File: src/rtl/add_sub_pkg.sv
// Shared opcode definitions for the add/subtract/accumulate block.
package add_sub_pkg;

   localparam int OP_WIDTH = 3;

   typedef enum logic [OP_WIDTH-1:0] {
      ADD     = 3'd0,
      SUB     = 3'd1,
      ACC_ADD = 3'd2,
      ACC_SUB = 3'd3,
      ACC_CLR = 3'd4
   } op_e;

endpackage

File: src/rtl/add_sub_acc_if.sv
// Request/response bus of add_sub_acc: valid/ready in both directions plus flags and counter.
interface add_sub_acc_if
   import add_sub_pkg::*;
#(
   parameter int DATA_WIDTH = 4,
   parameter int ACC_WIDTH  = DATA_WIDTH + 4,
   parameter int CNT_WIDTH  = 16
);

   logic                  en;
   logic                  in_valid;
   logic                  in_ready;
   logic [OP_WIDTH-1:0]   op;
   logic [DATA_WIDTH-1:0] data1;
   logic [DATA_WIDTH-1:0] data2;
   logic                  out_valid;
   logic                  out_ready;
   logic [ACC_WIDTH-1:0]  data_out;
   logic                  flag_carry;
   logic                  flag_zero;
   logic                  flag_err;
   logic [CNT_WIDTH-1:0]  op_count;

   modport master (
      output en, in_valid, op, data1, data2, out_ready,
      input  in_ready, out_valid, data_out, flag_carry, flag_zero, flag_err, op_count
   );

   modport slave (
      input  en, in_valid, op, data1, data2, out_ready,
      output in_ready, out_valid, data_out, flag_carry, flag_zero, flag_err, op_count
   );

endinterface

File: src/rtl/add_sub_core.sv
// Combinational datapath: operand add/sub, accumulator update with wrap or clamp, result flags.
module add_sub_core
   import add_sub_pkg::*;
#(
   parameter int DATA_WIDTH = 4,
   parameter int ACC_WIDTH  = DATA_WIDTH + 4,
   parameter int SATURATE   = 0
) (
   input  logic [OP_WIDTH-1:0]   op_i,
   input  logic [DATA_WIDTH-1:0] data1_i,
   input  logic [DATA_WIDTH-1:0] data2_i,
   input  logic [ACC_WIDTH-1:0]  acc_i,
   output logic [ACC_WIDTH-1:0]  res_o,
   output logic [ACC_WIDTH-1:0]  acc_o,
   output logic                  acc_we_o,
   output logic                  carry_o,
   output logic                  zero_o,
   output logic                  err_o
);

   localparam int EW = ACC_WIDTH + 1;

   logic [DATA_WIDTH:0] sum;
   logic [DATA_WIDTH:0] diff;
   logic [ACC_WIDTH:0]  acc_up;
   logic [ACC_WIDTH:0]  acc_dn;
   logic [ACC_WIDTH-1:0] acc_nxt;

   // Bit ACC_WIDTH of the extended result flags overflow (up) or underflow (down).
   function automatic logic [ACC_WIDTH-1:0] clamp(input logic [ACC_WIDTH:0] ext, input logic up);
      if ((SATURATE != 0) && ext[ACC_WIDTH])
         return {ACC_WIDTH{up}};
      return ext[ACC_WIDTH-1:0];
   endfunction

   assign sum    = {1'b0, data1_i} + {1'b0, data2_i};
   assign diff   = {1'b0, data1_i} - {1'b0, data2_i};
   assign acc_up = {1'b0, acc_i} + EW'(data1_i);
   assign acc_dn = {1'b0, acc_i} - EW'(data1_i);

   always_comb begin
      res_o    = '0;
      acc_nxt  = acc_i;
      acc_we_o = 1'b0;
      carry_o  = 1'b0;
      err_o    = 1'b0;
      case (op_i)
         ADD: begin
            res_o   = ACC_WIDTH'(sum);
            carry_o = sum[DATA_WIDTH];
         end
         SUB: begin
            res_o   = ACC_WIDTH'(diff);
            carry_o = diff[DATA_WIDTH];
         end
         ACC_ADD: begin
            acc_nxt  = clamp(acc_up, 1'b1);
            acc_we_o = 1'b1;
            res_o    = acc_nxt;
            carry_o  = acc_up[ACC_WIDTH];
         end
         ACC_SUB: begin
            acc_nxt  = clamp(acc_dn, 1'b0);
            acc_we_o = 1'b1;
            res_o    = acc_nxt;
            carry_o  = acc_dn[ACC_WIDTH];
         end
         ACC_CLR: begin
            acc_nxt  = '0;
            acc_we_o = 1'b1;
         end
         default: err_o = 1'b1;
      endcase
   end

   assign acc_o  = acc_nxt;
   assign zero_o = (res_o == '0);

endmodule

File: src/rtl/add_sub_acc.sv
// Handshaked add/subtract/accumulate unit: one-deep output register, accumulator and op counter.
module add_sub_acc
   import add_sub_pkg::*;
#(
   parameter int DATA_WIDTH = 4,
   parameter int ACC_WIDTH  = DATA_WIDTH + 4,
   parameter int SATURATE   = 0,
   parameter int CNT_WIDTH  = 16
) (
   input  logic          clk,
   input  logic          rst,
   add_sub_acc_if.slave  bus
);

   logic                 out_valid_q, out_valid_d;
   logic [ACC_WIDTH-1:0] data_q, data_d;
   logic                 carry_q, carry_d;
   logic                 zero_q, zero_d;
   logic                 err_q, err_d;
   logic [ACC_WIDTH-1:0] acc_q, acc_d;
   logic [CNT_WIDTH-1:0] cnt_q, cnt_d;

   logic [ACC_WIDTH-1:0] core_res;
   logic [ACC_WIDTH-1:0] core_acc;
   logic                 core_acc_we;
   logic                 core_carry;
   logic                 core_zero;
   logic                 core_err;
   logic                 in_ready;
   logic                 accept;

   add_sub_core #(
      .DATA_WIDTH (DATA_WIDTH),
      .ACC_WIDTH  (ACC_WIDTH),
      .SATURATE   (SATURATE)
   ) u_core (
      .op_i     (bus.op),
      .data1_i  (bus.data1),
      .data2_i  (bus.data2),
      .acc_i    (acc_q),
      .res_o    (core_res),
      .acc_o    (core_acc),
      .acc_we_o (core_acc_we),
      .carry_o  (core_carry),
      .zero_o   (core_zero),
      .err_o    (core_err)
   );

   // The output register frees up in the same cycle it drains, giving full throughput.
   assign in_ready = bus.en && !rst && (!out_valid_q || bus.out_ready);
   assign accept   = bus.in_valid && in_ready;

   always_comb begin
      out_valid_d = out_valid_q;
      data_d      = data_q;
      carry_d     = carry_q;
      zero_d      = zero_q;
      err_d       = err_q;
      acc_d       = acc_q;
      cnt_d       = cnt_q;
      if (accept) begin
         out_valid_d = 1'b1;
         data_d      = core_res;
         carry_d     = core_carry;
         zero_d      = core_zero;
         err_d       = core_err;
         acc_d       = core_acc_we ? core_acc : acc_q;
         cnt_d       = cnt_q + CNT_WIDTH'(1);
      end else if (bus.out_ready) begin
         out_valid_d = 1'b0;
      end
   end

   // ---- output / state register stage ----
   always_ff @(posedge clk or posedge rst) begin
      if (rst) begin
         out_valid_q <= 1'b0;
         data_q      <= '0;
         carry_q     <= 1'b0;
         zero_q      <= 1'b0;
         err_q       <= 1'b0;
         acc_q       <= '0;
         cnt_q       <= '0;
      end else begin
         out_valid_q <= out_valid_d;
         data_q      <= data_d;
         carry_q     <= carry_d;
         zero_q      <= zero_d;
         err_q       <= err_d;
         acc_q       <= acc_d;
         cnt_q       <= cnt_d;
      end
   end

   assign bus.in_ready   = in_ready;
   assign bus.out_valid  = out_valid_q;
   assign bus.data_out   = data_q;
   assign bus.flag_carry = carry_q;
   assign bus.flag_zero  = zero_q;
   assign bus.flag_err   = err_q;
   assign bus.op_count   = cnt_q;

endmodule

File: src/flat_wrapper.sv
// flat-port wrapper written by rule: the top's interface ports become plain ports
module add_sub_acc_flat import add_sub_pkg::*;
#(
   parameter int DATA_WIDTH = 4,
   parameter int ACC_WIDTH  = DATA_WIDTH + 4,
   parameter int SATURATE   = 0,
   parameter int CNT_WIDTH  = 16
)
  (clk, rst, bus_en, bus_in_valid, bus_op, bus_data1, bus_data2, bus_out_ready, bus_in_ready, bus_out_valid, bus_data_out, bus_flag_carry, bus_flag_zero, bus_flag_err, bus_op_count);
  add_sub_acc_if #(.DATA_WIDTH(DATA_WIDTH), .ACC_WIDTH(ACC_WIDTH), .CNT_WIDTH(CNT_WIDTH)) bus_i ();
  input  logic clk;
  input  logic rst;
  input wire logic [$bits(bus_i.en)-1:0] bus_en;
  input wire logic [$bits(bus_i.in_valid)-1:0] bus_in_valid;
  input wire logic [$bits(bus_i.op)-1:0] bus_op;
  input wire logic [$bits(bus_i.data1)-1:0] bus_data1;
  input wire logic [$bits(bus_i.data2)-1:0] bus_data2;
  input wire logic [$bits(bus_i.out_ready)-1:0] bus_out_ready;
  output wire logic [$bits(bus_i.in_ready)-1:0] bus_in_ready;
  output wire logic [$bits(bus_i.out_valid)-1:0] bus_out_valid;
  output wire logic [$bits(bus_i.data_out)-1:0] bus_data_out;
  output wire logic [$bits(bus_i.flag_carry)-1:0] bus_flag_carry;
  output wire logic [$bits(bus_i.flag_zero)-1:0] bus_flag_zero;
  output wire logic [$bits(bus_i.flag_err)-1:0] bus_flag_err;
  output wire logic [$bits(bus_i.op_count)-1:0] bus_op_count;
  assign bus_i.en = bus_en;
  assign bus_i.in_valid = bus_in_valid;
  assign bus_i.op = bus_op;
  assign bus_i.data1 = bus_data1;
  assign bus_i.data2 = bus_data2;
  assign bus_i.out_ready = bus_out_ready;
  assign bus_in_ready = bus_i.in_ready;
  assign bus_out_valid = bus_i.out_valid;
  assign bus_data_out = bus_i.data_out;
  assign bus_flag_carry = bus_i.flag_carry;
  assign bus_flag_zero = bus_i.flag_zero;
  assign bus_flag_err = bus_i.flag_err;
  assign bus_op_count = bus_i.op_count;
  add_sub_acc #(.DATA_WIDTH(DATA_WIDTH), .ACC_WIDTH(ACC_WIDTH), .SATURATE(SATURATE), .CNT_WIDTH(CNT_WIDTH)) u_core (.clk(clk), .rst(rst), .bus(bus_i));
endmodule
File: config.mk
export PLATFORM = ihp-sg13g2
export DESIGN_NAME = add_sub_acc_flat
export DESIGN_NICKNAME = d
export VERILOG_FILES = /design/src/rtl/add_sub_pkg.sv /design/src/rtl/add_sub_acc_if.sv /design/src/rtl/add_sub_core.sv /design/src/rtl/add_sub_acc.sv /design/src/flat_wrapper.sv
export SDC_FILE = /design/constraint.sdc
export NUM_CORES = 1
export LEC_CHECK = 0
export BUFFER_PORTS_ARGS = -buffer_cell sg13g2_buf_2
export CAP_MARGIN = 20
export CORE_MARGIN = 20
export CORE_UTILIZATION = 35
export CTS_BUF_LIST = sg13g2_buf_8
export CTS_CLUSTER_DIAMETER = 80
export DETAILED_ROUTE_END_ITERATION = 16
export PLACE_DENSITY = 0.6
export SYNTH_ARGS = -nofsm -noshare
export SYNTH_HDL_FRONTEND = slang
export SYNTH_SLANG_ARGS = --single-unit
File: constraint.sdc
create_clock -name clk -period 2 [get_ports clk]
set_input_delay 0.1 -clock clk [delete_from_list [all_inputs] [get_ports clk]]
set_output_delay 0.1 -clock clk [all_outputs]
set_load 0.01 [all_outputs]
==> metrics.md, run 1 <==
| Metric | Value |
|---|---|
| Worst reg2reg setup slack | `0.31 ns` |
| Placed cell count | `374` |
| Total setup buffers inserted after CTS | `0` |
| Final setup violation count | `0` |
| FP Rows | `29` |
| Worst VDD drop | `4.452 mV` |
| H-tree depth | `3` |
| Filler cells | `around 800` |
| Period utilization | `0.8462` |
| Post_cts resized | `0` |
| Hold Path Class | `primary input to flop` |
| Final wirelength | `9.370 mm` |
| Die Ht | `~150 um` |
| Final Critical Period | `1.692 ns` |
| Vias in the first global route | `around 2500` |
| Routed wire length per instance | `~24 um` |
| Total track usage | `0.05452` |
| Aggregate global routing overflow | `0` |
| Fin Setup TNS | `0 ns` |
| I/O pins | `45` |
| Status | `completed` |
| Crit path kind | `flop to flop` |
| Least-Margin Pin Slew | `roughly 0.39 ns` |
| First-pass DRT Iterations | `4` |
| Slowest Stage Delay on Critical Path | `0.25 ns` |
| CP max FO | `8` |
| Post-synthesis cell count | `318` |
| Crit path launch | `u_core.acc_q[0]` |
| Fmax | `between 500 and 600 MHz` |
| Post-synthesis sequential area ratio | `0.3847` |
| CTS buffer count | `9` |
| Initial antenna violation count | `0` |
| Sequential cell area | `approximately 1800 sq um` |
| Tapcells | `0` |
| Share of cells above drive strength 1 | `0.1550` |
| Clock latency on the worst-skew pair | `roughly 0.17 ns` |
| Largest net degree at the start of global routing | `9` |
| Detailed-route via count | `~2400` |
| Core area | `about 13000 sq um` |
| Clock Pin Slew Worst Setup and Hold Paths | `0.03 ns` |
| Via density | `a little over 6` |
| Post-DRT Antenna Nets | `0` |
| Fin. Hold Viols | `0` |
| Synth Flop Type | `dfrbpq_1` |
| Mapped Avg Cell Area | `around 14 sq um` |
| Fin Hold WS | `approximately 0.15 ns` |
| Worst Path Arrival | `approximately 1.8 ns` |
| Worst Setup End Kind | `flop` |
| CTS max path bufs | `2` |
| Synth cell types | `33` |
| DRC viols | `0` |
| Most used cell, CP | `mux2_1` |
| R2R cell count | `8` |
| Area growth syn-to-layout | `15.28%` |
| CTS tree | `done` |
| Port bufs | `44` |
| Sink Count | `36` |
| Skew final | `between 0.003 and 0.004 ns` |
| Max-fanout violation count | `0` |
| Fin cells | `slightly below 400` |
| CP max stage cell | `nor3_2` |
| Flops & latches, synth | `36` |
| N_diodes | `0` |
| Final Max Slew Viols | `0` |
| Crit path cell chain | `nand2b_1, a21oi_1, a221oi_1, nor3_2, mux2_1, mux2_1, nor4_1, a21o_1` |
| Reg2reg end | `u_core.bus.flag_zero` |
| Slew headroom | `0.8434` |
| Chip width | `roughly 150 um` |
| Multi-input combinational cell area | `~2600 sq um` |
| CTS Hold Bufs | `0` |
| P per Cell Area | `475.3 nW/um^2` |
| LEAKAGE | `between 0.4 and 0.5 uW` |
| Setup crit end | `u_core.bus.flag_zero` |
| First-pass GRT wire length | `around 15 mm` |
| Gpl congestion | `roughly 0.48` |
| Reg-to-Reg Start | `u_core.acc_q[0]` |
| Hold Path Depth | `3` |
| Initial Utilization | `0.3661` |
| DRT iter0 DRCs | `95` |
| Detailed placement HPWL | `approximately 7.3 mm` |
| Crit path required time | `2.05 ns` |
| WL Metal2 | `just under 5 mm` |
| Area of the die | `~24000 sq um` |
| Net count of the finished layout | `401` |
| Max-cap violation count | `0` |
| CP startpoint kind | `flop` |
| CTS root buf | `buf_8` |
| Metal4 routed WL | `230 um` |
| Syn nets | `334` |
| RSZ-0062 raised after global routing | `no` |
| Warnings from Yosys | `1` |
| Post-synthesis instance area | `~4600 sq um` |
| Routed wl Metal3 | `about 4.2 mm` |
[worst min path at each step]
stage	from	to
after floorplan	bus_out_ready	u_core.bus.out_valid
after global placement	u_core.bus.op_count[15]	u_core.bus.op_count[15]
after detailed placement	u_core.bus.op_count[15]	u_core.bus.op_count[15]
after CTS	bus_out_ready	u_core.bus.out_valid
after global routing	bus_out_ready	u_core.bus.out_valid
final	bus_out_ready	u_core.bus.out_valid
[synth_stat cells, types with 6 or more instances]
cell type,count,area (sq um)
nor2b_1,7,63.50
nand3_1,12,108.9
nor2_1,30,217.7
buf_1,13,94.35
nor3_1,16,145.2
inv_1,20,108.9
a21o_1,8,101.6
xor2_1,12,174.2
mux2_1,9,163.3
dfrbpq_1,36,1764
nand2b_1,9,81.65
o21ai_1,25,226.8
and2_1,6,54.43
xnor2_1,20,290.3
nand2_1,25,181.4
or2_1,6,54.43
a22oi_1,10,108.5
a21oi_1,18,163.3
a221oi_1,8,116.1
[kinds of logic after synthesis]
group | count (synthesis) | synth area share
AND/OR/NAND/NOR | 135 | 0.2656
AO/OA/AOI/OAI | 70 | 0.1594
flip-flops | 36 | 0.3847
buffers and inverters | 36 | 0.05343
XOR/XNOR | 32 | 0.1013
multiplexers | 9 | 0.03562
[layout by cell type, fill, tap and decap left out, drive strengths merged]
cell	instances
buf	81
dfrbpq	36
nor2	30
nand2	26
o21ai	25
inv	24
xnor2	20
a21oi	19
nor3	17
nand3	12
xor2	12
a22oi	10
nand2b	9
mux2	9
a21o	8
a221oi	8
nor2b	8
nor4	7
and2	6
or2	6
nand4	5
and3	3
nand3b	2
and4	2
or3	2
[per-layer routing]
metal	vias up	global-route usage	share of wire
Metal1	1265	-	-
Metal2	1068	0.1371	0.52
Metal3	38	0.08693	0.45
Metal4	0	0	0.025
Metal5	-	0	0
[worst max-delay path: cells and delay by family, from the launching register on]
family	cells	cell delay (ns)
compound gates	3	0.43
flops	1	0.24
simple gates	3	0.55
mux	2	0.35
[metrics by stage]
stage | setup slack, ns | area, sq um | power (uW) | util
after floorplan | 0.4276 | 4585 | 1770 | -
after global placement | 0.2926 | 5051 | 1984 | 0.4034
after detailed placement | 0.2622 | 5051 | 1985 | 0.4034
after CTS | 0.3159 | 5285 | 2532 | 0.4221
after global routing | 0.1654 | 5285 | 2655 | 0.4221
final | 0.3076 | 5285 | 2512 | 0.4221
[layout make-up]
class                   count  area share
clock inverters             4    0.004119
inverters                  20     0.02060
multi-input cells         246      0.4875
clock buffers               9     0.04016
repair buffers             72      0.1140
flip-flops and latches     36      0.3337
[power breakdown]
| group | total [uW] | internal [uW] | switching, uW |
|---|---|---|---|
| clock | 536 | 336 | 199 |
| sequential | 1300 | 1200 | 97.8 |
| combinational | 681 | 295 | 385 |
[state kept, by name, indices dropped and copies added, names as in the netlist]
name	count
u_core.bus.op_count	16
u_core.bus.flag_err	1
u_core.bus.data_out	8
u_core.bus.flag_carry	1
u_core.bus.flag_zero	1
u_core.bus.out_valid	1
u_core.acc_q	8
(Power assumes the default switching activity.)
==> run 2: changes to the inputs <==
--- a/config.mk
+++ b/config.mk
@@ -5,6 +5,7 @@
 export SDC_FILE = /design/constraint.sdc
 export NUM_CORES = 1
 export LEC_CHECK = 0
+export ABC_AREA = 1
 export BUFFER_PORTS_ARGS = -buffer_cell sg13g2_buf_2
 export CAP_MARGIN = 20
 export CORE_MARGIN = 20
@@ -12,7 +13,7 @@
 export CTS_BUF_LIST = sg13g2_buf_8
 export CTS_CLUSTER_DIAMETER = 80
 export DETAILED_ROUTE_END_ITERATION = 16
-export PLACE_DENSITY = 0.6
+export PLACE_DENSITY = 0.61
 export SYNTH_ARGS = -nofsm -noshare
 export SYNTH_HDL_FRONTEND = slang
 export SYNTH_SLANG_ARGS = --single-unit
==> constraint.sdc (replaced) <==
create_clock -name clk -period 1.7 [get_ports clk]
set_input_delay 0.085 -clock clk [delete_from_list [all_inputs] [get_ports clk]]
set_output_delay 0.085 -clock clk [all_outputs]
set_load 0.01 [all_outputs]
==> run 2 against run 1 <==
Against the previous run:
- combinational power shrank 9.7%
- clock power grew 16%
- synthesized cell count shrank 13%
- routed wire length shrank 20%
- synthesized area shrank 15%
- maximum frequency grew 11%
- final area shrank 13%
- cell count shrank 12%
- sequential power grew 15%
==> metrics.md, run 2 <==
| Metric | Value |
|---|---|
| Final Critical Period | `roughly 1.5 ns` |
| Final wirelength | `between 7 and 8 mm` |
| FP Rows | `27` |
| Tapcells | `0` |
| Skew final | `0.003733 ns` |
| P per Cell Area | `just under 600 nW/um^2` |
| Slew headroom | `0.8364` |
| Fmax | `~660 MHz` |
| DRC viols | `0` |
| Fin. Hold Viols | `0` |
| Total track usage | `0.04925` |
| Post-DRT Antenna Nets | `0` |
| CTS max path bufs | `2` |
| Port bufs | `44` |
| Detailed-route via count | `between 1500 and 2000` |
| Via density | `5.610` |
| Max-fanout violation count | `0` |
| Fin Hold WS | `0.1207 ns` |
| Largest family of logic cells by synthesized area | `simple AND/OR/NAND/NOR gates` |
| CTS tree | `done` |
| Warnings from Yosys | `1` |
| CP max stage cell | `dfrbpq_1` |
| Initial antenna violation count | `0` |
| Worst VDD drop | `roughly 4.2 mV` |
| Synth Flop Type | `dfrbpq_1` |
| CTS Hold Bufs | `0` |
| Share of cells above drive strength 1 | `0.1935` |
| Post-synthesis sequential area ratio | `0.4506` |
| Slowest Stage Delay on Critical Path | `around 0.21 ns` |
| CP startpoint kind | `flop` |
| Die Ht | `~150 um` |
| Post-synthesis instance area | `between 3000 and 4000 sq um` |
| Aggregate global routing overflow | `0` |
| Area growth syn-to-layout | `17.29%` |
| First-pass GRT wire length | `approximately 12 mm` |
| Synth area leaders | `dfrbpq_1 45%, nand2_1 10%, xnor2_1 5.6%` |
| Final setup violation count | `0` |
| Post-synth top area share | `0.4506` |
| Most used cell, CP | `nand2_1` |
| CTS buffer count | `9` |
| Complex-gate fraction of the synthesized area | `0.07833` |
| Max reg flops | `16` |
| LEAKAGE | `between 0.3 and 0.4 uW` |
| Post-Layout Inst Area | `between 4000 and 5000 sq um` |
| Most area-hungry cell type in the Yosys netlist | `dfrbpq_1` |
| Least-Margin Pin Slew | `0.4103 ns` |
| Initial Utilization | `0.3648` |
| CTS root buf | `buf_8` |
| RSZ-0062 raised after global routing | `no` |
| Period utilization | `0.8958` |
| Count leader, synth | `nand2_1` |
| Placed Area | `4349 sq um` |
| DRT iter0 DRCs | `84` |
| CP max FO | `4` |
| Worst Path Arrival | `between 1.5 and 2 ns` |
| Vias in the first global route | `between 1500 and 2000` |
| I/O pins | `45` |
| Hold Path Class | `primary input to flop` |
| First-pass DRT Iterations | `4` |
| Post-synthesis xor/xnor area fraction | `0.08531` |
| Most common cell after layout, fill and taps aside | `nand2_1` |
| Fin cells | `around 340` |
| Detailed placement HPWL | `between 6 and 7 mm` |
| Max-cap violation count | `0` |
| Syn nets | `293` |
| Crit path kind | `flop to flop` |
| Area of the die | `21240 sq um` |
| Mapped Avg Cell Area | `~14 sq um` |
| Placed cell count | `between 300 and 400` |
| Net count of the finished layout | `~360` |
| H-tree depth | `3` |
| Flops & latches, synth | `36` |
| Core area | `between 10000 and 15000 sq um` |
| Final Max Slew Viols | `0` |
| Gpl congestion | `approximately 0.5` |
| Post-synthesis cell count | `~280` |
| Clock latency on the worst-skew pair | `around 0.17 ns` |
| Largest net degree at the start of global routing | `9` |
| Routed wire length per instance | `around 22 um` |
| Crit path cell chain | `nand2_1, o21ai_1, nand2_1, nand2_1, nand2_1, nand2_1, nand2_1, nand2_1, nor2b_1, nor2_1, nand2_1, nor3_1, nand3_1, nand2_1` |
| Total Power | `roughly 2700 uW` |
| N_diodes | `0` |
| Worst Setup End Kind | `flop` |
| Most frequent cells in the layout | `54 x nand2_1, 44 x buf_2, 36 x dfrbpq_1` |
| Chip width | `about 150 um` |
| Simple-gate share of the synthesized area | `0.3227` |
| Synth top cells by count | `54 x nand2_1, 36 x dfrbpq_1, 30 x inv_1` |
| Sink Count | `36` |
| Post-synthesis mux area share | `0.01391` |
| Fin Setup TNS | `0 ns` |
| Synth cell types | `25` |
| Crit path required time | `approximately 1.8 ns` |
| Status | `completed` |
| Clock Pin Slew Worst Setup and Hold Paths | `about 0.030 ns` |
[run 2: through the flow]
step | utilization | setup WS [ns]
final | 0.4279 | 0.1772
after CTS | 0.4272 | 0.1683
after detailed placement | 0.4054 | 0.1912
after global routing | 0.4279 | 0.01954
after global placement | 0.4054 | 0.1853
after floorplan | - | 0.3719
[run 2: worst paths after layout]
kind,from,to,slack [ns],cells past startpoint
min in group asynchronous,rst,u_core.bus.op_count[5],0.24,2
max in group asynchronous,rst,u_core.bus.data_out[5],1.01,4
min,bus_op[2],u_core.bus.flag_err,0.12,3
max,u_core.acc_q[0],u_core.bus.flag_zero,0.18,14
min reg2reg,u_core.bus.op_count[15],u_core.bus.op_count[15],0.28,1
max reg2reg,u_core.acc_q[0],u_core.bus.flag_zero,0.18,14
[run 2: critical path: cells and delay by family (launching register included)]
family,cells,cell delay [ns]
AOI/OAI and AO/OA,1,0.14
DFF,1,0.21
and+or+nand+nor,13,1.04
[run 2: area by class of cell]
cell class | instances | area (sq um)
inverter | 30 | 163.3
fill | 712 | 6138
timing repair buffer | 54 | 471.7
sequential | 36 | 1764
clock buffer | 9 | 212.3
clock inverter | 4 | 21.77
multi-input combinational | 208 | 1958
[run 2: cell families after synthesis]
| kind of cell | Yosys count |
|---|---|
| buffers and inverters | 33 |
| multiplexers | 3 |
| XOR/XNOR | 23 |
| AO/OA/AOI/OAI | 33 |
| flip-flops | 36 |
| AND/OR/NAND/NOR | 149 |
[run 2: repair_timing]
action / in CTS / in global routing
setup buffers: 0 / 1
endpoints found under the setup margin: 0 / 1
gates resized for setup: 0 / 0
[run 2: power by group]
part | internal (uW) | switching (uW) | total [uW]
Clock | 395 | 226 | 621
Sequential | 1400 | 109 | 1500
Combinational | 265 | 349 | 615
[run 2: layer usage]
metal / GRT usage / wire length, um / vias to the layer above
Metal1: - / - / 1049
Metal2: 0.1246 / 4218 / 835
Metal3: 0.07798 / 3173 / 29
Metal4: 0 / 138 / 0
Metal5: 0 / 0 / -
==> run 3: changes to the inputs <==
--- a/config.mk
+++ b/config.mk
@@ -13,7 +13,8 @@
 export CTS_BUF_LIST = sg13g2_buf_8
 export CTS_CLUSTER_DIAMETER = 80
 export DETAILED_ROUTE_END_ITERATION = 16
-export PLACE_DENSITY = 0.61
+export PLACE_DENSITY = 0.6
 export SYNTH_ARGS = -nofsm -noshare
 export SYNTH_HDL_FRONTEND = slang
+export SYNTH_HIERARCHICAL = 1
 export SYNTH_SLANG_ARGS = --single-unit
==> run 3 against run 2 <==
Against the previous run:
- worst setup slack improved by 0.053 ns
- non-clock buffer count decreased by 3
- routed wire length grew 4.1%
- total power is 4.1% higher
- synthesized cell count up 2.9%
- via count rose by 1.8%
- highest routed layer unchanged
==> metrics.md, run 3 <==
| Metric | Value |
|---|---|
| Crit path setup slack, layout | `between 0.2 and 0.25 ns` |
| Sequential cell area | `between 1500 and 2000 sq um` |
| Final wirelength | `~8 mm` |
| CTS max path bufs | `2` |
| RSZ-0062 raised after global routing | `no` |
| Net count of the finished layout | `about 360` |
| Least-Margin Pin Slew | `~0.27 ns` |
| FP Rows | `28` |
| N_diodes | `0` |
| Port bufs | `between 40 and 50` |
| Most frequent cells in the layout | `46 x nand2_1, 44 x buf_2, 40 x inv_1` |
| Chip width | `149.0 um` |
| Skew final | `0.004341 ns` |
| Worst Setup End Kind | `flop` |
| P per Cell Area | `approximately 590 nW/um^2` |
| Worst path bufs/invs | `0` |
| H-tree depth | `3` |
| Fin Setup TNS | `0 ns` |
| Count leader, synth | `nand2_1` |
| First-pass GRT wire length | `~13 mm` |
| Core area | `11480 sq um` |
| Routed wire length per instance | `22.53 um` |
| Crit path kind | `flop to flop` |
| Worst slack at placement | `about 0.18 ns` |
| Worst reg2reg setup slack | `0.23 ns` |
| Status | `completed` |
| Tapcells | `0` |
| Aggregate global routing overflow | `0` |
| Filler cells | `726` |
| First-pass DRT Iterations | `4` |
| Placed cell count | `between 300 and 400` |
| CP startpoint kind | `flop` |
| CTS root buf | `buf_8` |
| Mapped Avg Cell Area | `roughly 15 sq um` |
| Die Ht | `approximately 150 um` |
| Synth area leaders | `dfrbpq_1 42%, mux2_1 8.3%, nand2_1 8.0%` |
| Post_cts resized | `0` |
| Max-fanout violation count | `0` |
| R2R cell count | `14` |
| Most area-hungry cell type in the Yosys netlist | `dfrbpq_1` |
| Post-Layout Inst Area | `between 4000 and 5000 sq um` |
| Most used cell, CP | `nand2_2` |
| DRT iter0 DRCs | `65` |
| Max reg flops | `16` |
| Reg2reg end | `u_core/bus.flag_zero` |
| Fin util | `0.4211` |
| CP max stage cell | `dfrbpq_1` |
| Total track usage | `0.05056` |
| Crit path cell chain | `nand2_2, o21ai_1, nand2_2, nand2_2, nand2_2, nand2_2, nand2_2, nor2_2, nand3_1, nor2b_1, nor2_2, nand2_2, nor2_2, mux2_1` |
| Final setup violation count | `0` |
| DRC viols | `0` |
| Crit path depth | `14` |
| Synth cell types | `25` |
| Detailed-route via count | `between 1500 and 2000` |
| Hold Path Depth | `2` |
| Initial Utilization | `0.3622` |
| Sink Count | `36` |
| Period utilization | `0.8644` |
| Max-cap violation count | `0` |
| Syn nets | `~300` |
| Most common cell after layout, fill and taps aside | `nand2_1` |
| Flops & latches, synth | `36` |
| Clock latency on the worst-skew pair | `around 0.17 ns` |
| Crit path required time | `about 1.8 ns` |
| Final Max Slew Viols | `0` |
| Final Critical Period | `1.469 ns` |
| Share of cells above drive strength 1 | `0.2557` |
| Multi-input combinational cell area | `~2200 sq um` |
| Post-synthesis cell count | `approximately 290` |
| Synth Flop Type | `dfrbpq_1` |
| Gpl congestion | `just over 0.5` |
| Total setup buffers inserted after CTS | `0` |
| Hold Crit Start | `bus_out_ready` |
| Worst hold endpoint | `u_core/bus.out_valid` |
| Post-synthesis sequential area ratio | `0.4241` |
| Warnings from Yosys | `5` |
| Synth top cells by count | `46 x nand2_1, 36 x dfrbpq_1, 36 x inv_1` |
| Largest delay share family, worst path | `simple AND/OR/NAND/NOR gates` |
| Worst Path Arrival | `1.52 ns` |
| Fin. Hold Viols | `0` |
| Fin cells | `around 350` |
| Slew headroom | `0.8903` |
| Clock Pin Slew Worst Setup and Hold Paths | `~0.030 ns` |
| Largest net degree at the start of global routing | `9` |
| Hold Path Class | `primary input to flop` |
| Post-DRT Antenna Nets | `0` |
| CTS tree | `done` |
| LEAKAGE | `0.4372 uW` |
| Placed Area | `roughly 4600 sq um` |
| Worst VDD drop | `5.646 mV` |
| I/O pins | `45` |
| Initial antenna violation count | `0` |
| CTS Hold Bufs | `0` |
| Slowest Stage Delay on Critical Path | `approximately 0.22 ns` |
| Post-synthesis instance area | `4159 sq um` |
| CTS buffer count | `9` |
| Post-synth top area share | `0.4241` |
| Fmax | `~680 MHz` |
| CP max FO | `5` |
| Reg-to-Reg Start | `u_core/acc_q[0]` |
| Via density | `between 5 and 6` |
| Area growth syn-to-layout | `16.27%` |
| Vias in the first global route | `between 2000 and 2500` |
| Detailed placement HPWL | `roughly 6.4 mm` |
| Area of the die | `~22000 sq um` |
run 3: cell types whose count changed in the layout (fill, tap and decap cells not counted), sizes merged, moves of 2 or more:
cell | before | now
mux2 | 3 | 19
a21oi | 14 | 6
inv | 34 | 41
nand2 | 63 | 68
a21o | 1 | 5
and2 | 4 | 1
buf | 63 | 60
nand2b | 9 | 6
nand3 | 19 | 22
nand4 | 6 | 3
o21ai | 16 | 13
and3 | 2 | 0
nor2 | 30 | 32
xor2 | 8 | 6
run 3: worst reg2reg max path: stages (launching register included):
cell and delay, ns:
dfrbpq_1 0.22, nand2_2 0.09, o21ai_1 0.16, nand2_2 0.10
nand2_2 0.04, nand2_2 0.05, nand2_2 0.05, nand2_2 0.07
nor2_2 0.08, nand3_1 0.11, nor2b_1 0.11, nor2_2 0.08
nand2_2 0.06, nor2_2 0.05, mux2_1 0.09
run 3: worst max path at each step:
stage | end | startpoint | slack, ns
floorplan | u_core/bus.flag_zero | u_core/acc_q[2] | 0.41
global placement | u_core/bus.flag_zero | bus_data1[1] | 0.23
detailed placement | u_core/bus.flag_zero | bus_data1[1] | 0.18
CTS | u_core/bus.flag_zero | u_core/acc_q[1] | 0.24
global route | u_core/bus.flag_zero | u_core/acc_q[1] | 0.07
finish | u_core/bus.flag_zero | u_core/acc_q[0] | 0.23
run 3: metal layers:
| layer | wire, um | track usage | share of wire | up-vias |
|---|---|---|---|---|
| Metal4 | 170 | 0 | 0.022 | 0 |
| Metal1 | - | - | - | 1068 |
| Metal5 | 0 | 0 | 0 | - |
| Metal2 | 4426 | 0.1323 | 0.56 | 849 |
| Metal3 | 3245 | 0.07678 | 0.41 | 30 |
run 3: cell families after synthesis:
kind of cell | Yosys count | synth area share
xor+xnor | 20 | 0.06981
mux | 19 | 0.08290
flops | 36 | 0.4241
simple gates | 147 | 0.3120
compound gates | 25 | 0.06064
buf+inv | 38 | 0.05061
run 3: through the flow:
step	power [uW]	hold WS [ns]
after CTS	2885	0.05396
after global routing	3009	0.05896
after global placement	2231	0.2355
after detailed placement	2243	0.2401
final	2854	0.06440
after floorplan	2006	0.1665
run 3: cell type report:
cell class	instances	share of cell area
multi-input combinational	211	0.4518
sequential	36	0.3647
timing repair buffer	51	0.09306
clock buffer	9	0.04390
inverter	37	0.04203
clock inverter	4	0.004503
run 3: power breakdown:
group | internal (uW) | total [uW] | switching, uW
clock | 395 | 628 | 233
sequential | 1410 | 1540 | 126
combinational | 313 | 690 | 377
